--- src/rtl/bitty_fetch_unit_if.sv ---
// Memory read port and core instruction/run/done handshake of the bitty fetch unit.
interface bitty_fetch_unit_if #(
    parameter int ADDR_W = 8
);
    logic              mem_rd_en;
    logic [ADDR_W-1:0] mem_addr;
    logic [15:0]       mem_data;
    logic [15:0]       instruction;
    logic              run;
    logic              done;

    // Fetch unit side: issues reads and instructions.
    modport master (
        output mem_rd_en, mem_addr, instruction, run,
        input  mem_data, done
    );

    // Memory/core side: returns read data and completion.
    modport slave (
        input  mem_rd_en, mem_addr, instruction, run,
        output mem_data, done
    );
endinterface

--- src/rtl/bitty_fetch_unit.sv ---
// Instruction sequencer for the bitty core: fetch at pc, issue with a run pulse,
// wait for done, advance pc. Stops on HALT_INSTR or on a done timeout.
module bitty_fetch_unit #(
    parameter int          ADDR_W     = 8,
    parameter logic [15:0] HALT_INSTR = 16'hFFFF,
    parameter int          TIMEOUT    = 64
) (
    input  logic              clk,
    input  logic              reset,
    input  logic              start,
    input  logic [ADDR_W-1:0] start_addr,
    bitty_fetch_unit_if.master bus,
    output logic [ADDR_W-1:0] pc,
    output logic [15:0]       instr_count,
    output logic              busy,
    output logic              halted,
    output logic              timeout_err
);
    typedef enum logic [2:0] {
        S_IDLE, S_FETCH, S_MEM_WAIT, S_ISSUE, S_EXEC, S_HALT, S_ERROR
    } state_t;

    // Counter only needs to reach TIMEOUT-1.
    localparam int CNT_W = $clog2(TIMEOUT + 1);
    // Error is taken on the EXEC edge where the counter would step onto TIMEOUT-1,
    // so timeout_err rises exactly TIMEOUT cycles after run rises.
    localparam logic [CNT_W-1:0] TMO_LAST = CNT_W'(TIMEOUT - 2);

    state_t            state;
    logic [CNT_W-1:0]  tmo_cnt;
    logic              rd_en_q;
    logic              run_q;
    logic [15:0]       instr_q;

    assign bus.mem_rd_en   = rd_en_q;
    assign bus.mem_addr    = pc;
    assign bus.instruction = instr_q;
    assign bus.run         = run_q;

    // Sequencer FSM; every output is a register updated with the transition.
    always_ff @(posedge clk or negedge reset) begin
        if (!reset) begin
            state       <= S_IDLE;
            pc          <= '0;
            instr_count <= '0;
            tmo_cnt     <= '0;
            instr_q     <= '0;
            rd_en_q     <= 1'b0;
            run_q       <= 1'b0;
            busy        <= 1'b0;
            halted      <= 1'b0;
            timeout_err <= 1'b0;
        end else begin
            rd_en_q <= 1'b0;
            run_q   <= 1'b0;
            case (state)
                S_IDLE, S_HALT, S_ERROR: begin
                    if (start) begin
                        pc          <= start_addr;
                        instr_count <= '0;
                        halted      <= 1'b0;
                        timeout_err <= 1'b0;
                        rd_en_q     <= 1'b1;
                        busy        <= 1'b1;
                        state       <= S_FETCH;
                    end
                end
                S_FETCH: begin
                    state <= S_MEM_WAIT;
                end
                S_MEM_WAIT: begin
                    instr_q <= bus.mem_data;
                    if (bus.mem_data == HALT_INSTR) begin
                        halted <= 1'b1;
                        busy   <= 1'b0;
                        state  <= S_HALT;
                    end else begin
                        run_q <= 1'b1;
                        state <= S_ISSUE;
                    end
                end
                S_ISSUE: begin
                    tmo_cnt <= '0;
                    state   <= S_EXEC;
                end
                S_EXEC: begin
                    // done wins over a timeout on the same edge
                    if (bus.done) begin
                        pc <= pc + 1'b1;
                        if (instr_count != 16'hFFFF)
                            instr_count <= instr_count + 16'd1;
                        rd_en_q <= 1'b1;
                        state   <= S_FETCH;
                    end else if (tmo_cnt == TMO_LAST) begin
                        tmo_cnt     <= tmo_cnt + 1'b1;
                        timeout_err <= 1'b1;
                        busy        <= 1'b0;
                        state       <= S_ERROR;
                    end else begin
                        tmo_cnt <= tmo_cnt + 1'b1;
                    end
                end
                default: begin
                    busy  <= 1'b0;
                    state <= S_IDLE;
                end
            endcase
        end
    end
endmodule

--- src/flat_wrapper.sv ---
// flat-port wrapper written by rule: the top's interface ports become plain ports
module bitty_fetch_unit_flat 
#(
    parameter int          ADDR_W     = 8,
    parameter logic [15:0] HALT_INSTR = 16'hFFFF,
    parameter int          TIMEOUT    = 64
)
  (clk, reset, start, start_addr, pc, instr_count, busy, halted, timeout_err, bus_mem_rd_en, bus_mem_addr, bus_instruction, bus_run, bus_mem_data, bus_done);
  bitty_fetch_unit_if #(.ADDR_W(ADDR_W)) bus_i ();
  input  logic clk;
  input  logic reset;
  input  logic start;
  input  logic [ADDR_W-1:0] start_addr;
  output logic [ADDR_W-1:0] pc;
  output logic [15:0] instr_count;
  output logic busy;
  output logic halted;
  output logic timeout_err;
  output wire logic [$bits(bus_i.mem_rd_en)-1:0] bus_mem_rd_en;
  output wire logic [$bits(bus_i.mem_addr)-1:0] bus_mem_addr;
  output wire logic [$bits(bus_i.instruction)-1:0] bus_instruction;
  output wire logic [$bits(bus_i.run)-1:0] bus_run;
  input wire logic [$bits(bus_i.mem_data)-1:0] bus_mem_data;
  input wire logic [$bits(bus_i.done)-1:0] bus_done;
  assign bus_mem_rd_en = bus_i.mem_rd_en;
  assign bus_mem_addr = bus_i.mem_addr;
  assign bus_instruction = bus_i.instruction;
  assign bus_run = bus_i.run;
  assign bus_i.mem_data = bus_mem_data;
  assign bus_i.done = bus_done;
  bitty_fetch_unit #(.ADDR_W(ADDR_W), .HALT_INSTR(HALT_INSTR), .TIMEOUT(TIMEOUT)) u_core (.clk(clk), .reset(reset), .start(start), .start_addr(start_addr), .bus(bus_i), .pc(pc), .instr_count(instr_count), .busy(busy), .halted(halted), .timeout_err(timeout_err));
endmodule
--- config.mk ---
export PLATFORM = asap7
export DESIGN_NAME = bitty_fetch_unit_flat
export DESIGN_NICKNAME = d
export VERILOG_FILES = /design/src/rtl/bitty_fetch_unit_if.sv /design/src/rtl/bitty_fetch_unit.sv /design/src/flat_wrapper.sv
export SDC_FILE = /design/constraint.sdc
export NUM_CORES = 1
export LEC_CHECK = 0
export BUFFER_PORTS_ARGS = -buffer_cell BUFx2_ASAP7_75t_R
export CORE_UTILIZATION = 55
export CORNER = TC
export DETAILED_ROUTE_END_ITERATION = 10
export HOLD_SLACK_MARGIN = 15.0
export PLACE_DENSITY = 0.81
export SLEW_MARGIN = 5
export SYNTH_ARGS = -nofsm -noshare
export SYNTH_HDL_FRONTEND = slang
export SYNTH_SLANG_ARGS = --single-unit
--- constraint.sdc ---
# times in ps, capacitances in fF
create_clock -name clk -period 320 [get_ports clk]
set_input_delay 0 -clock clk [delete_from_list [all_inputs] [get_ports clk]]
set_output_delay 0 -clock clk [all_outputs]
set_load 5 [all_outputs]
==> out/qor.csv, run 1 <==
stage,metric,value,unit
status,status,completed,
timing,max_slew.worst_pin.slew,245,ps
logic_synthesis,dominantRegCellSynth,DFFASRHQNx1,
routing,drtAntennaViolNets,0,
logic_synthesis,ys_seq_elements,55,
floorplan,die_width,11.3,um
global_routing,grt_first_pass_wirelength,1780,um
logic_synthesis,synth.distinct_cells,37,
pwr,switching_power,0.505,mW
global_routing,grt_use_total,0.108,
timing,timing.final.hold_violations,0,
timing,period_needed,308,ps
routing,first_drt_iteration_drcs,129,
routing,m3WireLength,587,um
floorplan,std_cell_rows,34,
timing,final.period_utilization,0.963,
floorplan,die_area,127,um^2
floorplan,die_y,11.3,um
finish,drive_above_1_share,0.439,
routing,detail_route.wirelength.m2,336,um
global_routing,grt_max_degree,56,
floorplan,start_util,0.558,
clock_network,tritoncts.num_buffers,5,
clock_network,post_cts.repair.setup_buffers,0,
worst_setup_path,critical_path_arrival,352,ps
logic_synthesis,ys.warnings.count,1,
worst_setup_path,launching_element_type_of_the_critical_path,flop,
worst_setup_path,reg_to_reg_start,u_core.instr_count[8]$_DFFE_PN0P_,
clock_network,clock_tree.htree_level_count,2,
logic_synthesis,post_synth.cell_area_avg,0.134,um^2
worst_setup_path,crit_path_start,u_core.instr_count[8]$_DFFE_PN0P_,
clock_network,cts_tree,done,
timing,max_freq,3250,MHz
finish,syn_to_final_growth,34.1,%
pwr,internal_power,0.565,mW
logic_synthesis,postSynth.asyncResetShare,1.00,
clock_network,number_of_hold_repair_buffers_added_at_the_cts_stage,85,
worst_setup_path,cp_data_required_time,364,ps
worst_setup_path,reg2reg_slack,12,ps
routing,dr_total_vias,4118,
routing,wl,1100,um
worst_setup_path,r2r_end,u_core.instr_count[3]$_DFFE_PN0P_,
floorplan,fp.coreArea,84.8,um^2
routing,drt_first_pass_iters,4,
logic_synthesis,yosys.area_share.simple,0.219,
clock_network,clock_sinks,55,
logic_synthesis,synth_compound_gate_area_share,0.223,
finish,antenna_cells_inserted,0,
worst_setup_path,timing.critical_path.to,u_core.instr_count[3]$_DFFE_PN0P_,
timing,finalSetupViolations,0,
pwr,cellPowerDensity,16800,nW/um^2
min_path,hold_class,input pin to asynchronous set/reset pin,
logic_synthesis,synth_seq_area_share,0.441,
global_routing,grt_pass1_vias,3962,
placement,place.detailed.hpwl,731,um
logic_synthesis,synth.cell_area,47.3,um^2
timing,finClkSkew,7.62,ps
timing,final_tns_setup,0,ps
floorplan,boundaryPins,81,
timing,setup_repair_after_global_routing_missed_its_margin,false,
worst_setup_path,setup.worst_path.end_class,flop,
routing,top_layer_used,M5,
logic_synthesis,synth_comb_area_leader,compound AO/OA/AOI/OAI gates,
logic_synthesis,yosys.area_share.adder,0,
clock_network,cts_resized,0,
placement,weighted_congestion_at_the_end_of_routability_driven_global_placement,0.557,
routing,drc,0,
logic_synthesis,post_synth_xor_area_fraction,0.0139,
worst_setup_path,timing_worst_setup_path_type,flop to flop,
pwr,seq_power_share,0.289,
worst_setup_path,critical_path_peak_fanout,7,
worst_setup_path,worst-r2r-cell-count,5,
clock_network,path_clk_slew,50,ps
pwr,comb_power_share,0.630,
clock_network,max-clock-path-buffers,2,
logic_synthesis,synthesis.instances,352,
pwr,power_frac_clock,0.081,
timing,drv_slew,0,
clock_network,clock_root_buffer,BUFx2,
routing,vias_per_cell,6.45,
pwr,netSwitchingFraction,0.472,
pwr,report.power.total,1.07,mW
routing,detailroute.wirelength.m4,129,um
global_routing,gr_overflow_total,0,
finish,final_net_count,597,
placement,port-buffer-count,80,
pwr,ir_worst_vdd,6.74,mV
flow_run,max-cap-violations,0,
routing,avg_wl_per_cell,1.73,um
timing,worst_rel_slew_slack,0.233,
pwr,cellLeakagePower,48.0,nW
clock_network,clock_latency,60,ps
## placed cells by master (no fill, tap or decap), types with 11 or more instances in the layout
| master | instances |
|---|---|
| OR4x1 | 11 |
| TIEHIx1 | 55 |
| OA21x2 | 15 |
| DFFASRHQNx1 | 55 |
| BUFx3 | 16 |
| OAI21x1 | 13 |
| AND3x1 | 16 |
| AND2x2 | 22 |
| AO21x1 | 42 |
| INVx1 | 57 |
| BUFx2 | 172 |
| OR3x1 | 19 |
## synthesized netlist by cell type, types with 4 or more instances
master | instances | share of area
BUFx2 | 16 | 0.025
OR2x2 | 8 | 0.015
INVx1 | 57 | 0.053
AO221x1 | 4 | 0.012
AND4x1 | 9 | 0.019
BUFx6f | 4 | 0.012
DFFASRHQNx1 | 55 | 0.44
NAND2x1 | 8 | 0.015
OA21x2 | 15 | 0.032
AO21x1 | 42 | 0.078
AOI21x1 | 5 | 0.012
AND3x1 | 16 | 0.030
BUFx3 | 6 | 0.011
OA211x2 | 5 | 0.012
OAI22x1 | 5 | 0.015
AND2x2 | 22 | 0.041
AOI22x1 | 4 | 0.012
OR4x1 | 11 | 0.024
OAI21x1 | 13 | 0.032
NOR2x1 | 7 | 0.013
OR3x1 | 19 | 0.035
## through the flow
| step | worst slack (ps) | hold WS [ps] | util | instances | area [um^2] |
|---|---|---|---|---|---|
| 2_1_floorplan | 23.7 | -21.2 | - | 406 | 49.7 |
| 3_3_place_gp | 24.9 | 26.3 | 0.668 | 544 | 56.6 |
| 3_5_place_dp | 20.6 | 27.1 | 0.668 | 544 | 56.6 |
| 4_1_cts | 15.1 | 16.6 | 0.748 | 637 | 63.4 |
| 5_1_grt | 7.32 | 15.8 | 0.749 | 638 | 63.5 |
| 6_report | 11.8 | 9.58 | 0.749 | 638 | 63.5 |
## worst min path at each step
| stage | slack (ps) | endpoint | depth (start not counted) |
|---|---|---|---|
| after global routing | 16 | u_core.instr_count[1]$_DFFE_PN0P_ | 3 |
| after detailed placement | 27 | u_core.bus.mem_addr[6]$_DFFE_PN0P_ | 3 |
| final | 10 | u_core.instr_count[1]$_DFFE_PN0P_ | 3 |
| after global placement | 26 | u_core.bus.mem_addr[3]$_DFFE_PN0P_ | 3 |
| after CTS | 17 | u_core.instr_count[2]$_DFFE_PN0P_ | 3 |
| after floorplan | -21 | u_core.bus.instruction[0]$_DFFE_PN0P_ | 0 |
## power by group through the flow
stage          registers, mW  logic, mW  clock network, mW
2_1_floorplan          0.305      0.517                  0
3_3_place_gp           0.313      0.610                  0
3_5_place_dp           0.315      0.616                  0
4_1_cts                0.308      0.666             0.0861
5_1_grt                0.313      0.698             0.0910
6_report               0.309      0.674             0.0864
## layer usage
| layer | vias up | track usage |
|---|---|---|
| M7 | - | 0 |
| M6 | 0 | 0 |
| M5 | 0 | 0.0325 |
| M4 | 52 | 0.0297 |
| M3 | 304 | 0.239 |
| M2 | 2196 | 0.224 |
| M1 | 1566 | - |
## final cells by class
type / count / area [um^2]
inverters: 58 / 2.57
flip-flops and latches: 55 / 20.8
multi-input cells: 212 / 21.6
clock buffers: 6 / 0.437
clock inverters: 2 / 0.146
well taps: 68 / 1.98
repair buffers: 182 / 13.5
tie cells: 55 / 2.41
fillers: 408 / 21.3
## sequential cells by signal, indices dropped and copies added, names as in the netlist
name and count:
u_core.busy 1, u_core.halted 1, u_core.tmo_cnt 7, u_core.bus.run 1
u_core.state 3, u_core.bus.mem_addr 8, u_core.bus.instruction 16, u_core.instr_count 16
u_core.timeout_err 1, u_core.bus.mem_rd_en 1
## worst max-delay path, cell delays in order, from the launching register on
cell	delay [ps]
DFFASRHQNx1	78
OR4x1	53
OR4x1	60
OR3x1	45
NAND2x2	25
AO32x1	31
## cells by family (layout without fill, tap and decap cells)
| family | count (synthesis) | in the layout |
|---|---|---|
| compound gates | 99 | 99 |
| xor+xnor | 4 | 4 |
| buf+inv | 84 | 248 |
| flops | 55 | 55 |
| other cells | 1 | 55 |
| simple gates | 109 | 109 |
Power figures use the tool's default switching activity.
==> run 2: changes to the inputs <==
==> constraint.sdc (replaced) <==
# times in ps, capacitances in fF
create_clock -name clk -period 310 [get_ports clk]
set_input_delay 0 -clock clk [delete_from_list [all_inputs] [get_ports clk]]
set_output_delay 0 -clock clk [all_outputs]
set_load 5 [all_outputs]
==> out/qor.csv, run 2 (synthesis gave the netlist of run 1 again) <==
stage,metric,value,unit,change
clock_network,clock_latency,59,ps,about the same
floorplan,std_cell_rows,34,,unchanged
pwr,ir_worst_vdd,6.86,mV,+1.8%
clock_network,cts_tree,done,,
clock_network,number_of_hold_repair_buffers_added_at_the_cts_stage,83,,-2.4%
worst_setup_path,critical_path_arrival,350,ps,-3 ps
floorplan,die_area,127,um^2,unchanged
placement,dpl_cell_area,57.2,um^2,+1.0%
clock_network,cts_resized,0,,unchanged
global_routing,grt_first_pass_wirelength,1830,um,+3.0%
routing,drtAntennaViolNets,0,,unchanged
finish,drive_above_1_share,0.443,,+0.00391
worst_setup_path,cp_data_required_time,357,ps,-7 ps
placement,port-buffer-count,80,,unchanged
floorplan,die_width,11.3,um,unchanged
global_routing,grt_use_total,0.111,,+0.00328
worst_setup_path,worst-r2r-cell-count,5,,unchanged
pwr,cellPowerDensity,17500,nW/um^2,+4.1%
floorplan,fp.coreArea,84.8,um^2,unchanged
timing,setup_repair_after_global_routing_missed_its_margin,false,,
timing,final.period_utilization,0.978,,+0.0146
worst_setup_path,critPathSlowestCell,DFFASRHQNx1,,
clock_network,path_clk_slew,48,ps,-2 ps
clock_network,tritoncts.num_buffers,5,,unchanged
global_routing,gr_overflow_total,0,,unchanged
floorplan,start_util,0.558,,unchanged
timing,period_needed,303,ps,-5.11 ps
status,status,completed,,
finish,layout_common_cells,"171 x BUFx2, 57 x INVx1, 55 x DFFASRHQNx1, 55 x TIEHIx1, 42 x AO21x1",,
worst_setup_path,critical-path-max-stage-delay,77,ps,-2 ps
finish,syn_to_final_growth,35.3,%,
timing,max_slew.worst_pin.slew,239,ps,-5.99 ps
routing,drt_first_pass_iters,4,,unchanged
min_path,hold_class,input pin to flop,,
timing,finClkSkew,7.27,ps,-0.358 ps
finish,layout.cells.most_common,BUFx2,,
timing,final_tns_setup,0,ps,unchanged
finish,final_net_count,601,,+0.67%
worst_setup_path,launching_element_type_of_the_critical_path,flop,,
worst_setup_path,critical_path_cell_count,5,,unchanged
clock_network,clock_root_buffer,BUFx2,,
routing,avg_wl_per_cell,1.71,um,-0.62%
flow_run,max-cap-violations,0,,unchanged
worst_setup_path,timing_worst_setup_path_type,flop to flop,,
worst_setup_path,worst_path_dominant_cell_family,simple AND/OR/NAND/NOR gates,,
routing,drc,0,,unchanged
worst_setup_path,crit_chain,"OR4x1, OR4x1, OR3x1, NAND2x2, AO32x1",,
placement,place.detailed.hpwl,744,um,+1.8%
timing,drv_slew,0,,unchanged
floorplan,boundaryPins,81,,unchanged
routing,wl,1100,um,unchanged
pwr,switching_power,0.520,mW,+3.0%
min_path,min_path_cells,6,,
finish,postLayoutCellArea,64.0,um^2,+0.90%
finish,final_util,0.755,,+0.00671
routing,dr_total_vias,4176,,+1.4%
pwr,internal_power,0.603,mW,+6.8%
pwr,power_frac_clock,0.089,,+0.008
pwr,netSwitchingFraction,0.463,,-0.00898
pwr,comb_power_share,0.628,,-0.002
timing,worst_rel_slew_slack,0.252,,+0.0187
pwr,seq_power_share,0.283,,-0.006
worst_setup_path,setup.worst_path.end_class,flop,,
floorplan,die_y,11.3,um,unchanged
clock_network,max-clock-path-buffers,2,,unchanged
worst_setup_path,critical_path_peak_fanout,7,,unchanged
timing,finalSetupViolations,0,,unchanged
placement,weighted_congestion_at_the_end_of_routability_driven_global_placement,0.570,,+2.4%
global_routing,grt_pass1_vias,3952,,-0.25%
finish,antenna_cells_inserted,0,,unchanged
worst_setup_path,path_buf_inv,0,,unchanged
routing,first_drt_iteration_drcs,85,,-34%
timing,hold_ws,15.5,ps,+5.93 ps
clock_network,clock_sinks,55,,unchanged
pwr,cellLeakagePower,49.3,nW,+2.7%
clock_network,post_cts.repair.setup_buffers,0,,unchanged
clock_network,clock_tree.htree_level_count,2,,unchanged
worst_setup_path,critical_path.most_common_cell,OR4x1,,
timing,max_freq,3300,MHz,+1.7%
global_routing,grt_max_degree,56,,unchanged
routing,vias_per_cell,6.50,,+0.78%
timing,timing.final.hold_violations,0,,unchanged
[run 2: cell types whose count changed in the layout (fill, tap and decap cells not counted)]
cell,before,now
BUFx3,16,21
BUFx2,172,171
BUFx6f,0,1
BUFx10,0,1
INVx3,3,1
[run 2: per-stage QoR]
| stage | std cells | setup WS [ps] | power [mW] |
|---|---|---|---|
| 3_5_place_dp | 550 | 15.0 | 0.970 |
| 3_3_place_gp | 550 | 21.4 | 0.961 |
| 5_1_grt | 642 | 2.19 | 1.16 |
| 6_report | 642 | 6.95 | 1.12 |
| 2_1_floorplan | 406 | 13.7 | 0.849 |
| 4_1_cts | 641 | 12.0 | 1.11 |
[run 2: cell type report]
type                    count  area, um^2
clock buffers               8       0.714
fillers                   426        20.7
inverters                  58        2.57
multi-input cells         212        21.6
flip-flops and latches     55        20.8
well taps                  68        1.98
tie cells                  55        2.41
repair buffers            186        13.9
[run 2: worst register-to-register path: stages, from the launching register on]
cell,delay [ps]
DFFASRHQNx1,77
OR4x1,52
OR4x1,60
OR3x1,44
NAND2x2,25
AO32x1,33
[run 2: path summary, 6_finish.rpt]
check | startpoint | to | slack [ps]
min in group asynchronous | reset | u_core.instr_count[0]$_DFFE_PN0P_ | 29
worst max register to register | u_core.instr_count[9]$_DFFE_PN0P_ | u_core.instr_count[3]$_DFFE_PN0P_ | 7
max in group asynchronous | reset | u_core.tmo_cnt[6]$_DFFE_PN0P_ | 228
worst max-delay path | u_core.instr_count[9]$_DFFE_PN0P_ | u_core.instr_count[3]$_DFFE_PN0P_ | 7
worst min-delay path | bus_mem_data[7] | u_core.halted$_DFFE_PN0P_ | 16
worst min register to register | u_core.halted$_DFFE_PN0P_ | u_core.halted$_DFFE_PN0P_ | 57
[run 2: metal layers]
layer,GRT usage,wire length [um],vias up
M7,0,0,-
M2,0.240,335,2201
M1,-,-,1574
M3,0.239,582,337
M6,0,0,0
M5,0.0355,51,2
M4,0.0281,131,62
[run 2: power by group through the flow]
stage / Combinational (mW) / Clock (mW) / Sequential, mW
floorplan: 0.534 / 0 / 0.315
global placement: 0.639 / 0 / 0.322
detailed placement: 0.646 / 0 / 0.324
CTS: 0.697 / 0.0998 / 0.317
global route: 0.732 / 0.105 / 0.323
finish: 0.705 / 0.100 / 0.318
==> run 3: changes to the inputs <==
--- a/config.mk
+++ b/config.mk
@@ -11,6 +11,7 @@
 export DETAILED_ROUTE_END_ITERATION = 10
 export HOLD_SLACK_MARGIN = 15.0
 export PLACE_DENSITY = 0.81
+export SETUP_SLACK_MARGIN = 20.0
 export SLEW_MARGIN = 5
 export SYNTH_ARGS = -nofsm -noshare
 export SYNTH_HDL_FRONTEND = slang
==> out/qor.csv, run 3 (synthesis gave the netlist of run 1 again) <==
stage,metric,value,unit,change
status,status,completed,,
timing,finalSetupViolations,0,,unchanged
timing,max_freq,3480,MHz,+5.5%
worst_setup_path,worst-r2r-cell-count,6,,+1
worst_setup_path,critical_path_peak_fanout,5,,-2
placement,dpl_cell_area,56.9,um^2,-0.56%
timing,hold_ws,16.0,ps,+0.476 ps
placement,place_ws,12.2,ps,-2.82 ps
timing,max_slew.worst_pin.slew,239,ps,-0.275 ps
finish,nFillCells,415,,-2.6%
global_routing,grt_use_total,0.108,,-0.00308
worst_setup_path,r2r_end,u_core.instr_count[7]$_DFFE_PN0P_,,
clock_network,tritoncts.num_buffers,5,,unchanged
floorplan,boundaryPins,81,,unchanged
finish,syn_to_final_growth,36.7,%,
timing,drv_slew,0,,unchanged
worst_setup_path,launching_element_type_of_the_critical_path,flop,,
timing,final_tns_setup,0,ps,unchanged
worst_setup_path,timing.critical_path.to,u_core.instr_count[7]$_DFFE_PN0P_,,
routing,dr_total_vias,4234,,+1.4%
placement,port-buffer-count,80,,unchanged
clock_network,clock_root_buffer,BUFx2,,
routing,vias_per_cell,6.52,,+0.30%
min_path,min_path_cells,6,,unchanged
timing,final.period_utilization,0.926,,-0.0511
routing,drtAntennaViolNets,0,,unchanged
finish,drive_above_1_share,0.458,,+0.0153
timing,worst_rel_slew_slack,0.253,,+0.000861
pwr,ir_worst_vdd,5.26,mV,-23%
finish,layout_common_cells,"173 x BUFx2, 56 x INVx1, 55 x DFFASRHQNx1, 55 x TIEHIx1, 41 x AO21x1",,
timing,fin_ws,22.8,ps,+15.8 ps
clock_network,clock_sinks,55,,unchanged
global_routing,gr_overflow_total,0,,unchanged
min_path,hold_class,input pin to flop,,
worst_setup_path,reg2reg_slack,23,ps,+16 ps
clock_network,clock_latency,59,ps,about the same
clock_network,max-clock-path-buffers,2,,unchanged
worst_setup_path,cp_data_required_time,368,ps,+11 ps
flow_run,max-cap-violations,0,,unchanged
pwr,cellLeakagePower,50.5,nW,+2.4%
routing,drt_first_pass_iters,4,,unchanged
finish,antenna_cells_inserted,0,,unchanged
global_routing,grt_pass1_vias,3930,,-0.56%
floorplan,die_y,11.3,um,unchanged
finish,final_net_count,610,,+1.5%
timing,finClkSkew,7.30,ps,+0.0319 ps
worst_setup_path,critical_path_arrival,345,ps,-5 ps
routing,first_drt_iteration_drcs,153,,+80%
pwr,cellPowerDensity,17000,nW/um^2,-3.3%
floorplan,std_cell_rows,34,,unchanged
floorplan,die_width,11.3,um,unchanged
routing,detailroute.wirelength.m4,133,um,+1.5%
worst_setup_path,crit_path_start,u_core.instr_count[8]$_DFFE_PN0P_,,
global_routing,grt_first_pass_wirelength,1790,um,-2.2%
floorplan,fp.coreArea,84.8,um^2,unchanged
finish,layout.cells.most_common,BUFx2,,
worst_setup_path,setup.worst_path.end_class,flop,,
clock_network,path_clk_slew,43,ps,-5 ps
routing,wl,1120,um,+1.7%
floorplan,die_area,127,um^2,unchanged
clock_network,clock_tree.htree_level_count,2,,unchanged
routing,m3WireLength,580,um,-0.34%
timing,setup_repair_after_global_routing_missed_its_margin,true,,
placement,place.detailed.hpwl,735,um,-1.2%
floorplan,start_util,0.558,,unchanged
global_routing,grt_max_degree,56,,unchanged
clock_network,cts_tree,done,,
placement,weighted_congestion_at_the_end_of_routability_driven_global_placement,0.575,,+0.88%
routing,avg_wl_per_cell,1.73,um,+0.63%
timing,timing.final.hold_violations,0,,unchanged
routing,drc,0,,unchanged
routing,detail_route.wirelength.m2,368,um,+9.9%
timing,period_needed,287,ps,-15.8 ps
min_path,timing.hold.worst.start,bus_mem_data[7],,
worst_setup_path,timing_worst_setup_path_type,flop to flop,,
worst_setup_path,reg_to_reg_start,u_core.instr_count[8]$_DFFE_PN0P_,,
finish,postLayoutCellArea,64.7,um^2,+0.98%
## run 3: cell count changes in the layout (fill, tap and decap cells not counted)
cell / before / now
BUFx3: 21 / 27
BUFx2: 171 / 173
AO21x1: 42 / 41
AO21x2: 2 / 3
BUFx10: 1 / 0
INVx1: 57 / 56
INVx2: 0 / 1
NAND2x1: 8 / 7
NAND2x2: 1 / 2
NOR2x1: 7 / 6
NOR2x2: 0 / 1
OR3x1: 19 / 18
OR3x2: 0 / 1
## run 3: timing repair
action | CTS | global route
hold endpoints to repair | 88 | 1
endpoints found under the setup margin | 10 | 6
hold buffers | 86 | 1
gates resized for setup | 1 | 4
setup buffers | 5 | 4
pin swaps | 1 | 2
## run 3: layout make-up
| cell class | instances | area [um^2] | share of cell area |
|---|---|---|---|
| repair buffers | 195 | 14.7 | 0.227 |
| clock buffers | 6 | 0.437 | 0.00676 |
| inverters | 58 | 2.58 | 0.0399 |
| multi-input cells | 212 | 21.7 | 0.336 |
| tie cells | 55 | 2.41 | 0.0372 |
| flip-flops and latches | 55 | 20.8 | 0.322 |
| well taps | 68 | 1.98 | 0.0307 |
## run 3: critical path: stages (launching register included)
cell and delay, ps:
DFFASRHQNx1 72, OR4x1 51, OR4x1 49, BUFx3 29
OR2x2 29, AND5x1 27, AO221x1 31
## run 3: power by group
group	switching [mW]	internal [mW]
clock network	0.0618	0.0199
registers	0.0496	0.268
logic	0.407	0.290
## run 3: per-stage QoR
stage,util,power [mW],cells
after floorplan,-,0.849,406
after global placement,0.671,0.956,547
after detailed placement,0.671,0.964,547
after CTS,0.756,1.08,644
after global routing,0.763,1.13,649
final,0.763,1.10,649
## run 3: worst min-delay path by stage
stage	to
after floorplan	u_core.bus.instruction[0]$_DFFE_PN0P_
after global placement	u_core.bus.mem_addr[3]$_DFFE_PN0P_
after detailed placement	u_core.bus.mem_addr[6]$_DFFE_PN0P_
after CTS	u_core.halted$_DFFE_PN0P_
after global routing	u_core.halted$_DFFE_PN0P_
final	u_core.halted$_DFFE_PN0P_
## run 3: routing by layer
layer / vias up / track usage / part of all wire
M2: 2283 / 0.233 / 0.33
M3: 319 / 0.232 / 0.52
M6: 0 / 0 / 0
M7: - / 0 / 0
M5: 0 / 0.0255 / 0.034
M1: 1590 / - / -
M4: 42 / 0.0371 / 0.12
